[src/rtl/srt4_ctrl_pkg.sv]
// Shared definitions for the SRT radix-4 divider control path counters.
// Holds the default channel widths and the request priority encoding.
package srt4_ctrl_pkg;

  localparam int ITER_CNT_W  = 2;
  localparam int SHIFT_CNT_W = 3;

  // Last quotient-digit iteration index of the radix-4 loop.
  localparam int ITER_TERM   = 3;

  typedef enum logic [2:0] {
    OP_HOLD = 3'd0,
    OP_CLR  = 3'd1,
    OP_LOAD = 3'd2,
    OP_INC  = 3'd3,
    OP_DEC  = 3'd4
  } cnt_op_t;

  // clr beats load; inc and dec together cancel out to a hold.
  function automatic cnt_op_t decode_op(
    input logic clr,
    input logic load,
    input logic inc,
    input logic dec
  );
    cnt_op_t op;
    if (clr) begin
      op = OP_CLR;
    end else if (load) begin
      op = OP_LOAD;
    end else if (inc && dec) begin
      op = OP_HOLD;
    end else if (inc) begin
      op = OP_INC;
    end else if (dec) begin
      op = OP_DEC;
    end else begin
      op = OP_HOLD;
    end
    return op;
  endfunction

endpackage

[src/rtl/srt4_cnt_next.sv]
// Next-state logic for one step-counter channel: new count value,
// overflow/underflow set requests and terminal-value entry detection.
module srt4_cnt_next
  import srt4_ctrl_pkg::*;
#(
  parameter int WIDTH    = 3,
  parameter int SATURATE = 0,
  parameter int TERM_VAL = 3
) (
  input  cnt_op_t          op,
  input  logic [WIDTH-1:0] count,
  input  logic [WIDTH-1:0] load_val,
  output logic [WIDTH-1:0] next_count,
  output logic             ovf_set,
  output logic             unf_set,
  output logic             term_entry
);

  localparam logic [WIDTH-1:0] MAX_VAL = {WIDTH{1'b1}};
  localparam logic [WIDTH-1:0] TERM    = WIDTH'(TERM_VAL);
  localparam logic [WIDTH-1:0] ONE     = WIDTH'(1);
  localparam bit               SAT     = (SATURATE != 0);

  always_comb begin
    next_count = count;
    ovf_set    = 1'b0;
    unf_set    = 1'b0;
    unique case (op)
      OP_CLR: begin
        next_count = '0;
      end
      OP_LOAD: begin
        next_count = load_val;
      end
      OP_INC: begin
        if (count == MAX_VAL) begin
          ovf_set    = 1'b1;
          next_count = SAT ? MAX_VAL : '0;
        end else begin
          next_count = count + ONE;
        end
      end
      OP_DEC: begin
        if (count == '0) begin
          unf_set    = 1'b1;
          next_count = SAT ? '0 : MAX_VAL;
        end else begin
          next_count = count - ONE;
        end
      end
      default: begin
        next_count = count;
      end
    endcase
  end

  // A clear landing on TERM_VAL==0 is a restart, not an arrival.
  assign term_entry = (op != OP_CLR) && (next_count == TERM) && (count != TERM);

endmodule

[src/rtl/srt4_step_counter.sv]
// Configurable up/down step counter for the SRT radix-4 divider controller;
// one instance per count channel (iteration count, normalisation shift).
module srt4_step_counter
  import srt4_ctrl_pkg::*;
#(
  parameter int WIDTH    = SHIFT_CNT_W,
  parameter int SATURATE = 0,
  parameter int TERM_VAL = ITER_TERM
) (
  input  logic             clk,
  input  logic             rst,
  input  logic             clr,
  input  logic             load,
  input  logic [WIDTH-1:0] load_val,
  input  logic             inc,
  input  logic             dec,
  output logic [WIDTH-1:0] count,
  output logic             at_term,
  output logic             term_pulse,
  output logic             ovf,
  output logic             unf
);

  if (WIDTH < 1) begin : g_bad_width
    $error("srt4_step_counter: WIDTH must be at least 1");
  end

  if ((TERM_VAL < 0) || (TERM_VAL >= (1 << WIDTH))) begin : g_bad_term
    $error("srt4_step_counter: TERM_VAL must fit in WIDTH bits");
  end

  localparam logic [WIDTH-1:0] TERM = WIDTH'(TERM_VAL);

  cnt_op_t          op;
  logic [WIDTH-1:0] next_count;
  logic             ovf_set;
  logic             unf_set;
  logic             term_entry;

  assign op = decode_op(clr, load, inc, dec);

  srt4_cnt_next #(
    .WIDTH    (WIDTH),
    .SATURATE (SATURATE),
    .TERM_VAL (TERM_VAL)
  ) u_next (
    .op         (op),
    .count      (count),
    .load_val   (load_val),
    .next_count (next_count),
    .ovf_set    (ovf_set),
    .unf_set    (unf_set),
    .term_entry (term_entry)
  );

  // Flags are sticky until clr or reset; load leaves them alone.
  always_ff @(posedge clk or posedge rst) begin
    if (rst) begin
      count      <= '0;
      ovf        <= 1'b0;
      unf        <= 1'b0;
      term_pulse <= 1'b0;
    end else begin
      count      <= next_count;
      term_pulse <= term_entry;
      if (op == OP_CLR) begin
        ovf <= 1'b0;
        unf <= 1'b0;
      end else begin
        ovf <= ovf | ovf_set;
        unf <= unf | unf_set;
      end
    end
  end

  assign at_term = (count == TERM);

endmodule
[config.mk]
export PLATFORM = ihp-sg13g2
export DESIGN_NAME = srt4_step_counter
export DESIGN_NICKNAME = d
export VERILOG_FILES = /design/src/rtl/srt4_ctrl_pkg.sv /design/src/rtl/srt4_cnt_next.sv /design/src/rtl/srt4_step_counter.sv
export SDC_FILE = /design/constraint.sdc
export NUM_CORES = 1
export LEC_CHECK = 0
export ABC_AREA = 1
export BUFFER_PORTS_ARGS = -buffer_cell sg13g2_buf_4
export CORE_AREA = 20 20 83 86
export CTS_BUF_LIST = sg13g2_buf_4 sg13g2_buf_8
export DETAILED_ROUTE_END_ITERATION = 8
export DIE_AREA = 0 0 103 106
export GPL_TIMING_DRIVEN = 0
export PLACE_DENSITY = 0.46
export SLEW_MARGIN = 20
export SYNTH_ARGS = -nofsm -noshare
export SYNTH_HDL_FRONTEND = slang
export SYNTH_SLANG_ARGS = --single-unit
[constraint.sdc]
create_clock -name clk -period 1.21 [get_ports clk]
set_input_delay 0.121 -clock clk [delete_from_list [all_inputs] [get_ports clk]]
set_output_delay 0.121 -clock clk [all_outputs]
set_load 0.01 [all_outputs]
Yosys cells after proc, flatten, opt, wreduce, memory -nomap -nowiden
Cells that the tools add are included.

Bits in registers: 6. Input bits: 9. Logic and storage cells: 35.

$add $sub $neg: 2. Equal/unequal tests: 9. Muxes and demuxes: 14. Bitwise operators: 2. Reduce and logical (&&, ||, !) cells: 4.

Operators by type and width (number): 3-bit two-way mux (7); 3-bit by 2-bit equality test with 1-bit output (second input constant) (4); 3-bit case mux with 4 select lines (1); 3-bit equality test (second input constant) (2); 1-bit two-way mux (6); 3-bit by 1-bit adder with 3-bit output (second input constant) (1); 3-bit by 1-bit equality test with 1-bit output (second input constant) (1); 1-bit logical AND (3); 3-bit zero test (1); 3-bit by 1-bit inequality test with 1-bit output (second input constant) (1); 3-bit by 2-bit inequality test with 1-bit output (second input constant) (1); 3-bit by 1-bit subtractor with 3-bit output (second input constant) (1); 1-bit bitwise OR (2).

Logic depth before layout (Yosys ltp)
Gate-level depths: netlist of run 1.

Depth after elaboration: 10. Depth in mapped cells: 9.

By module
A second synthesis of run 1 with hierarchy kept.

Cell total of the unflattened synthesis: 67. Area, all modules: 836.4 sq um.

By module, submodules not included: srt4_step_counter (instances 1, cells each 22, area an instance 433.6 sq um, sequential area each 293.9 sq um); srt4_cnt_next (instances 1, cells each 45, area an instance 402.8 sq um, sequential area each 0.0 sq um).

Worst setup path before layout of run 1
No wires, ideal clock.

Kind: reg-to-reg. From: register count[0]. To: register term_pulse. Data arrival time: 0.689 ns. Path slack: 0.403 ns. Cell stages (with the launch flop): 9. Path buffers: 0. Clock period less this slack: 0.807 ns. Cell sequence: dfrbpq_1 > nand2_1 > inv_1 > nand2_1 > nor2_1 > nor2_1 > nor2b_1 > nand2_2 > nor2_2.

Longest elaborated chain between the ends: 6.

RTL lines: start: declaration (line srt4_step_counter.sv:17) `output logic [WIDTH-1:0] count,`; start signal: assignment (line srt4_step_counter.sv:64) `count <= next_count;`; 3-bit by 1-bit subtractor with 3-bit output, or another cell as far along (line srt4_cnt_next.sv:48) `next_count = count - ONE;`; 3-bit two-way mux (on tied branches) (line srt4_cnt_next.sv:44, srt4_cnt_next.sv:36); 3-bit case mux with 4 select lines (line srt4_cnt_next.sv:28) `unique case (op)`; 3-bit by 2-bit equality test with 1-bit output (line srt4_cnt_next.sv:58) `assign term_entry = (op != OP_CLR) && (next_count == TERM) && (count != TERM);`; 1-bit logical AND (line srt4_cnt_next.sv:58); 1-bit logical AND (*) (line srt4_cnt_next.sv:58); named net term_entry (line srt4_step_counter.sv:38) `logic term_entry;`; end signal: assignment (line srt4_step_counter.sv:65) `term_pulse <= term_entry;`; end: declaration (line srt4_step_counter.sv:19) `output logic term_pulse,`.

The timed path passes the listed nets; every way through them passes the cells marked *.

Worst setup path after layout of run 1
From: register count[0]. To: output at_term.

Longest elaborated chain between the ends: 1.

RTL lines: 3-bit by 2-bit equality test with 1-bit output (line srt4_step_counter.sv:76) `assign at_term = (count == TERM);`; end: declaration (line srt4_step_counter.sv:18) `output logic at_term,`.

No other way between the ends.

==> out/summary.txt, run 1 <==
Final Hold Fails = 0
Min Tclk post-route = 0.940 ns
Peak Freq = 1060 MHz
Share of cells above drive strength 1 = 36.5%
Num CTS Buffers = 3
Worst Clk Skew = 0.00166 ns
Detailed Place HPWL = 1.36 mm
Unrepaired setup endpoints after global routing = false
Max-fanout violation count = 0
Synth cell types = 16
Critical Path Start Type = register
Clock Latency Late Sink = 0.16 ns
Reg2reg path depth = 8
Sw Share = 17.2%
Pins Over Slew Limit = 0
Clock buffer depth = 2
Final setup viols = 0
Die Width = 103 um
Final period utilization = 77.7%
WL Metal3 = 688 um
Combinational power share = 15.3%
Yosys warnings = 1
DR top layer = Metal3
HP Start = clr
Drt pass-1 iters = 3
Mux contribution to synthesized area = 0%
Largest net degree at the start of global routing = 7
Initial antenna violation count = 0
Reg power frac = 57.9%
Metal4 WL = 0 um
Post-synthesis cell count = 56
Clk pwr share = 26.8%
Power Density = 516 nW/um^2
CTS Sinks = 6
Routed via count = 370
XOR/XNOR Fraction of Synth Area = 2.06%
CP arrival = 0.82 ns
Internal = 0.000413 W
Inserted Diodes = 0
Reg2reg start = count[0]
Hold Path Class = in2reg
Switching pwr = 0.0000858 W
Main combinational cell family by area after synthesis = simple AND/OR/NAND/NOR gates
Crit path max fanout = 5
Crit Path Class = reg2out
Sequential area share after synthesis = 41.6%
RePlAce Congestion = 0.473
Commonest cells post-synth = nand2_1, inv_1, nand3_1
Least-Margin Pin Slew = 0.160 ns
Htree depth = 1
Main synth FF type = dfrbpq_1
Total wire length = 1.54 mm
Per-cell routed wire length = 20.8 um
Antenna Nets Post-Route = 0
Cell Rows = 16
Synth Register Bits = 6
Gr usage total = 2.20%
Syn Nets = 65
Placed Instance Area = 924 um^2
Max_cap viols = 0
Initial Utilization = 18.7%
Via-per-instance ratio = 5.00
Reg clk slew, reported paths = 0.03 ns
Gr ovfl total = 0
Status = complete, no violations
Fin area = 967 um^2
Most frequent cell after synthesis = nand2_1
# IOs = 16
Synthesized area = 706 um^2
Synth top area share = 41.6%
Drt initial violations = 9
Setup TNS = 0 ns
Die ar. = 10900 um^2
Hold depth = 2
Postcts setup bufs = 0
Peak supply drop = 2.63 mV
CTS resizes = 0
Worst EP required = 1.09 ns
Mean Syn Cell Area = 12.6 um^2
Vias in the first global route = 383
P&R area growth vs syn = 37.0%
Leak Pwr = 178 nW
DRC = 0
Hold_buf cts = 0
Critical path origin = count[0]
Die H = 106 um
Leading area contributor after synthesis = dfrbpq_1
Synth top area cells = dfrbpq_1, nand2_1, nand3_1, nor2_1, inv_1
Simple-gate share of the synthesized area = 46.0%
Crit end category = output port
IO Port Bufs = 15
Rel. slew slack = 93.6%
Core area = 3770 um^2
Final nets = 85
Metal2 WL = 849 um
CTS tree = built
CTS root buffer = buf_4
Tap cell count = 0
Global-route wire length before repair = 2.49 mm
Post-synthesis compound-gate area fraction = 1.29%
==> sequential cells by signal (all words and copies together) (netlist names) <==
name	cells
count	3
unf	1
ovf	1
term_pulse	1
==> worst paths after layout <==
check	to	slack, ns
worst max-delay path	at_term	0.27
worst min-delay path	unf	0.10
worst max register to register	term_pulse	0.30
worst min register to register	unf	0.29
max in group asynchronous	count[0]	0.90
min in group asynchronous	count[1]	0.29
==> cell usage in the layout (no fill, tap or decap) <==
cell | Yosys | final
nor2_2 | 3 | 3
inv_1 | 9 | 9
nor2b_2 | 1 | 1
nand2_1 | 10 | 10
xnor2_1 | 1 | 1
nand2_2 | 2 | 2
nor3_1 | 1 | 1
nand4_1 | 1 | 1
buf_4 | 0 | 18
nor2b_1 | 2 | 2
a21oi_1 | 1 | 1
nor2_1 | 7 | 7
nand2b_1 | 1 | 1
inv_2 | 2 | 2
nand3_1 | 8 | 8
dfrbpq_1 | 6 | 6
nand2b_2 | 1 | 1
==> critical path: stages, from the launching register on <==
cell and delay (ns):
dfrbpq_1 0.23, nand2_1 0.15, inv_1 0.05, nand2_1 0.08
inv_1 0.05, buf_4 0.09
==> final cells by class <==
type	count	area (um^2)
Clock buffer	3	43.5
Fill cell	276	2810
Sequential cell	6	294
Timing Repair Buffer	15	218
Inverter	11	63.5
Multi-Input combinational cell	39	348
==> power groups by stage <==
stage / combinational [W] / sequential [W] / clock [W]
2_1_floorplan: 0.0000367 / 0.000292 / 0
3_3_place_gp: 0.0000770 / 0.000291 / 0
3_5_place_dp: 0.0000772 / 0.000291 / 0
4_1_cts: 0.0000777 / 0.000289 / 0.000138
5_1_grt: 0.0000849 / 0.000289 / 0.000145
6_report: 0.0000762 / 0.000289 / 0.000133
==> metal layers <==
layer / vias up / global-route usage, %
Metal2: 158 / 5.52
Metal1: 212 / -
Metal5: - / 0
Metal3: 0 / 3.55
Metal4: 0 / 0
==> stage by stage <==
step                hold slack, ns  cells  util, %  setup WS [ns]  power, W
floorplan                    0.174     56        -          0.403  0.000329
global placement             0.268     71     24.5          0.306  0.000368
detailed placement           0.268     71     24.5          0.315  0.000369
CTS                          0.101     74     25.6          0.264  0.000504
global route                 0.110     74     25.6          0.225  0.000519
finish                       0.104     74     25.6          0.270  0.000499
==> cells by family (layout without fill, tap and decap cells) <==
logic type,Yosys count,count (layout)
and+or+nand+nor,37,37
buffers and inverters,11,29
DFF,6,6
AOI/OAI and AO/OA,1,1
xor gates and xnor gates,1,1
(Power assumes the default switching activity.)
==> run 2, diff against run 1 <==
--- a/config.mk
+++ b/config.mk
@@ -12,7 +12,7 @@
 export DETAILED_ROUTE_END_ITERATION = 8
 export DIE_AREA = 0 0 103 106
 export GPL_TIMING_DRIVEN = 0
-export PLACE_DENSITY = 0.46
+export PLACE_DENSITY = 0.48
 export SLEW_MARGIN = 20
 export SYNTH_ARGS = -nofsm -noshare
 export SYNTH_HDL_FRONTEND = slang
==> constraint.sdc (replaced) <==
create_clock -name clk -period 0.8 [get_ports clk]
set_input_delay 0.08 -clock clk [delete_from_list [all_inputs] [get_ports clk]]
set_output_delay 0.08 -clock clk [all_outputs]
set_load 0.01 [all_outputs]
==> run 2 against run 1 <==
The run now ends with setup timing unresolved; via count rose by 8.4%; clock power up 54%; clock skew down 0.0013 ns; critical path type is now reg2reg.
==> out/summary.txt, run 2 (same netlist as run 1, synthesis figures left out) <==
Die Width = 103 um (unchanged)
Min Tclk post-route = 0.848 ns
Antenna Nets Post-Route = 0 (unchanged)
Routed via count = 401 (+8.4%)
Placed Cells = 71 (unchanged)
Commonest non-fill, non-tap cell in the layout = buf_4
Minimum setup slack in the final design = -0.0476 ns (-0.317 ns)
Total wire length = 1.77 mm (+15%)
Global-route wire length before repair = 2.79 mm (+12%)
Max_cap viols = 0 (unchanged)
Cell Rows = 16 (unchanged)
Pins Over Slew Limit = 0 (unchanged)
Tap cell count = 0 (unchanged)
Fillers = 281 (+1.8%)
Peak supply drop = 5.67 mV (+120%)
Worst Clk Skew = 0.000328 ns (-0.00133 ns)
Crit Path Class = reg2reg
Final period utilization = 106%
Rel. slew slack = 93.6% (about the same)
Worst EP required = 0.84 ns (-0.25 ns)
Largest Register = count
Leak Pwr = 172 nW (-3.3%)
WL Metal3 = 656 um (-4.7%)
Fin area = 1070 um^2 (+10%)
Clock Latency Late Sink = 0.16 ns (about the same)
Global route hottest layer = Metal2
Pre-CTS setup slack = -0.0691 ns (-0.384 ns)
Crit path max fanout = 3 (-2)
Core area = 3770 um^2 (unchanged)
Final Hold Fails = 0 (unchanged)
Share of cells above drive strength 1 = 40.0% (+3.5 points)
Via-per-instance ratio = 4.72 (-5.6%)
CP most frequent cell = nor2_2
Commonest non-fill, non-tap cells in the layout = buf_4, buf_1, nand2_1, inv_1, nand3_1
Drt initial violations = 23 (+14)
Metal2 WL = 1.08 mm (+27%)
Final nets = 96 (+13%)
Slowest stage cell, crit path = dfrbpq_2
CTS root buffer = buf_4
Internal = 0.000646 W (+57%)
# IOs = 16 (unchanged)
Inserted Diodes = 0 (unchanged)
Gr ovfl total = 0 (unchanged)
Detailed Place HPWL = 1.30 mm (-4.1%)
Peak Freq = 1180 MHz
Combinational power share = 18.7% (+3.4 points)
Final Non-Filler Cells = 85 (+15%)
Num CTS Buffers = 3 (unchanged)
Clock buffer depth = 2 (unchanged)
Metal4 Resource Use GR = 0% (unchanged)
Initial Utilization = 18.7% (unchanged)
Largest net degree at the start of global routing = 7 (unchanged)
Crit path largest cell delay = 0.20 ns (-0.03 ns)
Clk pwr share = 25.8% (-1.0 points)
Fin Hold WS = 0.0740 ns (-0.0299 ns)
Register area = 299 um^2 (+1.9%)
Vias in the first global route = 414 (+8.1%)
Largest register FFs = 3 (unchanged)
CTS tree = built
Gr usage total = 2.44% (+0.24 points)
Drt pass-1 iters = 4 (+1)
Hold_buf cts = 0 (unchanged)
Multi-input gate area = 359 um^2 (+3.1%)
Least-Margin Pin Slew = 0.162 ns (+0.00177 ns)
RePlAce Congestion = 0.488 (+3.2%)
Reg power frac = 55.4% (-2.5 points)
GR Layer Usage Metal3 = 3.59% (+0.033 points)
Power after layout = 0.000794 W (+59%)
Status = finished with violations
Hold Path Class = in2reg
Die H = 106 um (unchanged)
Sw Share = 18.6% (+1.4 points)
P&R area growth vs syn = 50.9%
IO Port Bufs = 15 (unchanged)
Power Density = 746 nW/um^2 (+45%)
Max-fanout violation count = 0 (unchanged)
Reg clk slew, reported paths = 0.03 ns (about the same)
Htree depth = 1 (unchanged)
Unrepaired setup endpoints after global routing = true
Die ar. = 10900 um^2 (unchanged)
Global Route Metal2 Usage = 6.62% (+1.1 points)
Per-cell routed wire length = 20.8 um (about the same)
Placed Instance Area = 927 um^2 (+0.39%)
Critical-path cell list = nor2_2 > buf_1 > xnor2_1 > nand2_1 > nand3_1 > nor2b_2 > nand2_2 > nor2_2
DRC = 0 (unchanged)
CP arrival = 0.89 ns (+0.07 ns)
Critical Path Start Type = register
Final setup viols = 1 (+1)
Metal4 WL = 31 um (+31 um)
Failing checks = setup timing
Switching pwr = 0.000148 W (+72%)
CTS Sinks = 6 (unchanged)
Initial antenna violation count = 0 (unchanged)
Crit end category = register
-- run 2: final cells by class --
class	instances	area share, %
multi-input combinational	39	33.7
sequential	6	28.1
timing repair buffer	26	27.9
inverter	11	6.13
clock buffer	3	4.09
-- run 2: through the flow --
stage / setup TNS (ns) / util (%)
after floorplan: 0 / -
after global placement: -0.122 / 24.6
after detailed placement: -0.104 / 24.6
after CTS: -0.000503 / 27.4
after global routing: -0.389 / 28.2
final: -0.0476 / 28.2
-- run 2: final timing paths --
kind | slack, ns | cells after the start | start | endpoint
setup / recovery | -0.05 | 8 | count[1] | term_pulse
hold / removal | 0.07 | 2 | clr | unf
setup reg to reg | -0.05 | 8 | count[1] | term_pulse
hold reg to reg | 0.31 | 2 | unf | unf
max in group asynchronous | 0.53 | 2 | rst | ovf
min in group asynchronous | 0.25 | 2 | rst | count[1]
-- run 2: repair_timing --
item / CTS / global route
endpoints found under the hold margin: 0 / 0
resized for setup: 5 / 1
setup buffers: 7 / 5
pin swaps: 4 / 5
setup endpoints to repair: 4 / 5
-- run 2: critical path: cells and delay by family (launching register included) --
kind,cells,cell delay [ns]
flip-flops,1,0.20
XOR/XNOR,1,0.06
AND/OR/NAND/NOR,6,0.38
buffers and inverters,1,0.09
-- run 2: routing by layer --
| layer | vias to the layer above | share of wire, % |
|---|---|---|
| Metal1 | 234 | - |
| Metal4 | 0 | 1.8 |
| Metal5 | - | 0 |
| Metal2 | 163 | 61 |
| Metal3 | 4 | 37 |
-- run 2: power groups by stage --
stage	logic, W	registers, W	clock network (W)
global placement	0.000117	0.000441	0
floorplan	0.0000565	0.000441	0
finish	0.000149	0.000440	0.000205
CTS	0.000137	0.000441	0.000211
global route	0.000166	0.000442	0.000224
detailed placement	0.000117	0.000441	0
==> run 3, diff against run 2 <==
--- a/config.mk
+++ b/config.mk
@@ -7,13 +7,13 @@
 export LEC_CHECK = 0
 export ABC_AREA = 1
 export BUFFER_PORTS_ARGS = -buffer_cell sg13g2_buf_4
-export CORE_AREA = 20 20 83 86
+export CORE_AREA = 18 18 81 84
 export CTS_BUF_LIST = sg13g2_buf_4 sg13g2_buf_8
 export DETAILED_ROUTE_END_ITERATION = 8
-export DIE_AREA = 0 0 103 106
+export DIE_AREA = 0 0 99 102
 export GPL_TIMING_DRIVEN = 0
 export PLACE_DENSITY = 0.48
-export SLEW_MARGIN = 20
 export SYNTH_ARGS = -nofsm -noshare
 export SYNTH_HDL_FRONTEND = slang
 export SYNTH_SLANG_ARGS = --single-unit
+export TNS_END_PERCENT = 30
==> run 3 against run 2 <==
Non-clock buffer count is 8 lower; clock power barely moved; setup slack gained 0.052 ns; utilization is 3.0 points lower; worst hold slack got worse by 0.0097 ns; highest routed layer is now Metal3; global-route usage is 0.17 points lower; fmax rose by 6.5%; die area is 7.5% lower; sequential share of layout area up 1.5 points; the flow now finishes without violations; critical path type unchanged; largest cell class unchanged; count of clock-buffer cells in the layout unchanged; register-to-register slack improved by 0.05 ns.
==> out/summary.txt, run 3 (same netlist as run 1, synthesis figures left out) <==
Total wire length = 1.48 mm (-16%)
Reg clk slew, reported paths = 0.03 ns (about the same)
Crit Path Class = reg2reg
Per-cell routed wire length = 19.2 um (-7.7%)
Die ar. = 10100 um^2 (-7.5%)
Leak Pwr = 191 nW (+11%)
Peak supply drop = 8.21 mV (+45%)
Cell Rows = 17 (+1)
Hold_buf cts = 0 (unchanged)
Power after layout = 0.000768 W (-3.4%)
RePlAce Congestion = 0.458 (-6.1%)
Least-Margin Pin Slew = 0.158 ns (-0.00355 ns)
Initial Utilization = 17.6% (-1.1 points)
Final Non-Filler Cells = 77 (-9.4%)
Fin area = 1010 um^2 (-5.1%)
Die H = 102 um (-3.8%)
Share of cells above drive strength 1 = 45.5% (+5.5 points)
Commonest non-fill, non-tap cells in the layout = buf_4, nand2_1, inv_1, nand3_1, nor2_1
CTS Sinks = 6 (unchanged)
Clock Latency Late Sink = 0.16 ns (about the same)
Max-fanout violation count = 0 (unchanged)
Clock buffer depth = 2 (unchanged)
Inserted Diodes = 0 (unchanged)
Final Hold Fails = 0 (unchanged)
Final nets = 88 (-8.3%)
Pins Over Slew Limit = 0 (unchanged)
Largest register FFs = 3 (unchanged)
Commonest non-fill, non-tap cell in the layout = buf_4
Drt pass-1 iters = 2 (-2)
Worst Clk Skew = 0.00107 ns (+0.000746 ns)
Routed via count = 356 (-11%)
Post-layout util = 25.2% (-3.0 points)
DRC = 0 (unchanged)
Gr ovfl total = 0 (unchanged)
Final period utilization = 99.5% (-6.5 points)
Worst EP required = 0.84 ns (about the same)
Tap cell count = 0 (unchanged)
CP arrival = 0.84 ns (-0.05 ns)
Detailed Place HPWL = 1.28 mm (-1.7%)
Core area = 4010 um^2 (+6.2%)
Critical Path Start Type = register
Peak Freq = 1260 MHz (+6.5%)
Largest Register = count
Final setup viols = 0 (-1)
Gr usage total = 2.26% (-0.17 points)
Htree depth = 1 (unchanged)
Num CTS Buffers = 3 (unchanged)
Die Width = 99 um (-3.9%)
IO Port Bufs = 15 (unchanged)
Setup TNS = 0 ns (+0.0476 ns)
# IOs = 16 (unchanged)
Placed Cells = 71 (unchanged)
Antenna Nets Post-Route = 0 (unchanged)
Hold Path Class = in2reg
CTS tree = built
Crit end category = register
Power Density = 760 nW/um^2 (+1.8%)
CTS root buffer = buf_4
Min Tclk post-route = 0.796 ns (-0.0518 ns)
Via-per-instance ratio = 4.62 (-2.0%)
Drt initial violations = 17 (-26%)
Fillers = 297 (+5.7%)
Initial antenna violation count = 0 (unchanged)
Max_cap viols = 0 (unchanged)
Crit path max fanout = 5 (+2)
Status = complete, no violations
Rel. slew slack = 93.7% (+0.14 points)
P&R area growth vs syn = 43.2%
Placed Instance Area = 927 um^2 (unchanged)
Vias in the first global route = 419 (+1.2%)
Global-route wire length before repair = 2.39 mm (-14%)
Unrepaired setup endpoints after global routing = true
Largest net degree at the start of global routing = 7 (unchanged)
==> run 3: per-stage QoR <==
step                      hold WS [ns]  setup slack [ns]
after global placement           0.229           -0.0928
after floorplan                  0.133           0.00112
after CTS                       0.0632           0.00219
after global routing            0.0680           -0.0652
final                           0.0644           0.00424
after detailed placement         0.228            -0.114
==> run 3: final timing paths <==
path                       startpoint          to  slack [ns]  cells after the start
max                          count[2]  term_pulse       0.004                      7
min                               clr         unf        0.06                      2
max reg2reg                  count[2]  term_pulse       0.004                      7
min reg2reg                       unf         unf        0.30                      2
max in group asynchronous         rst         ovf        0.53                      2
min in group asynchronous         rst    count[0]        0.25                      2
==> run 3: final cells by class <==
class                   instances  area, um^2  share of cell area [%]
flip-flops and latches          6         299                    29.6
repair buffers                 18         240                    23.7
multi-input cells              39         363                    35.9
inverters                      11        65.3                    6.46
clock buffers                   3        43.5                    4.31
==> run 3: repair_timing <==
| item | 4_1_cts | 5_1_grt |
|---|---|---|
| setup buffers | 3 | 0 |
| setup endpoints to repair | 4 | 3 |
| pin swaps | 0 | 1 |
| gates cloned | 0 | 0 |
| gates resized for setup | 6 | 1 |
==> run 3: critical path, stage by stage (launching register included) <==
cell and delay, ns:
dfrbpq_2 0.20, inv_2 0.06, xnor2_1 0.10, nand2_1 0.04
nand3_1 0.10, nor2b_2 0.09, nand2_2 0.06, nor2_2 0.04
==> run 3: power by group <==
group | total [W] | switching (W) | internal, W
clock network | 0.000202 | 0.0000657 | 0.000136
logic | 0.000126 | 0.0000588 | 0.0000667
registers | 0.000440 | 0.00000948 | 0.000430
==> run 3: per-layer routing <==
layer,up-vias,wire [um],track usage [%]
Metal3,0,678,3.79
Metal2,139,799,5.41
Metal5,-,0,0
Metal1,217,-,-
Metal4,0,0,0
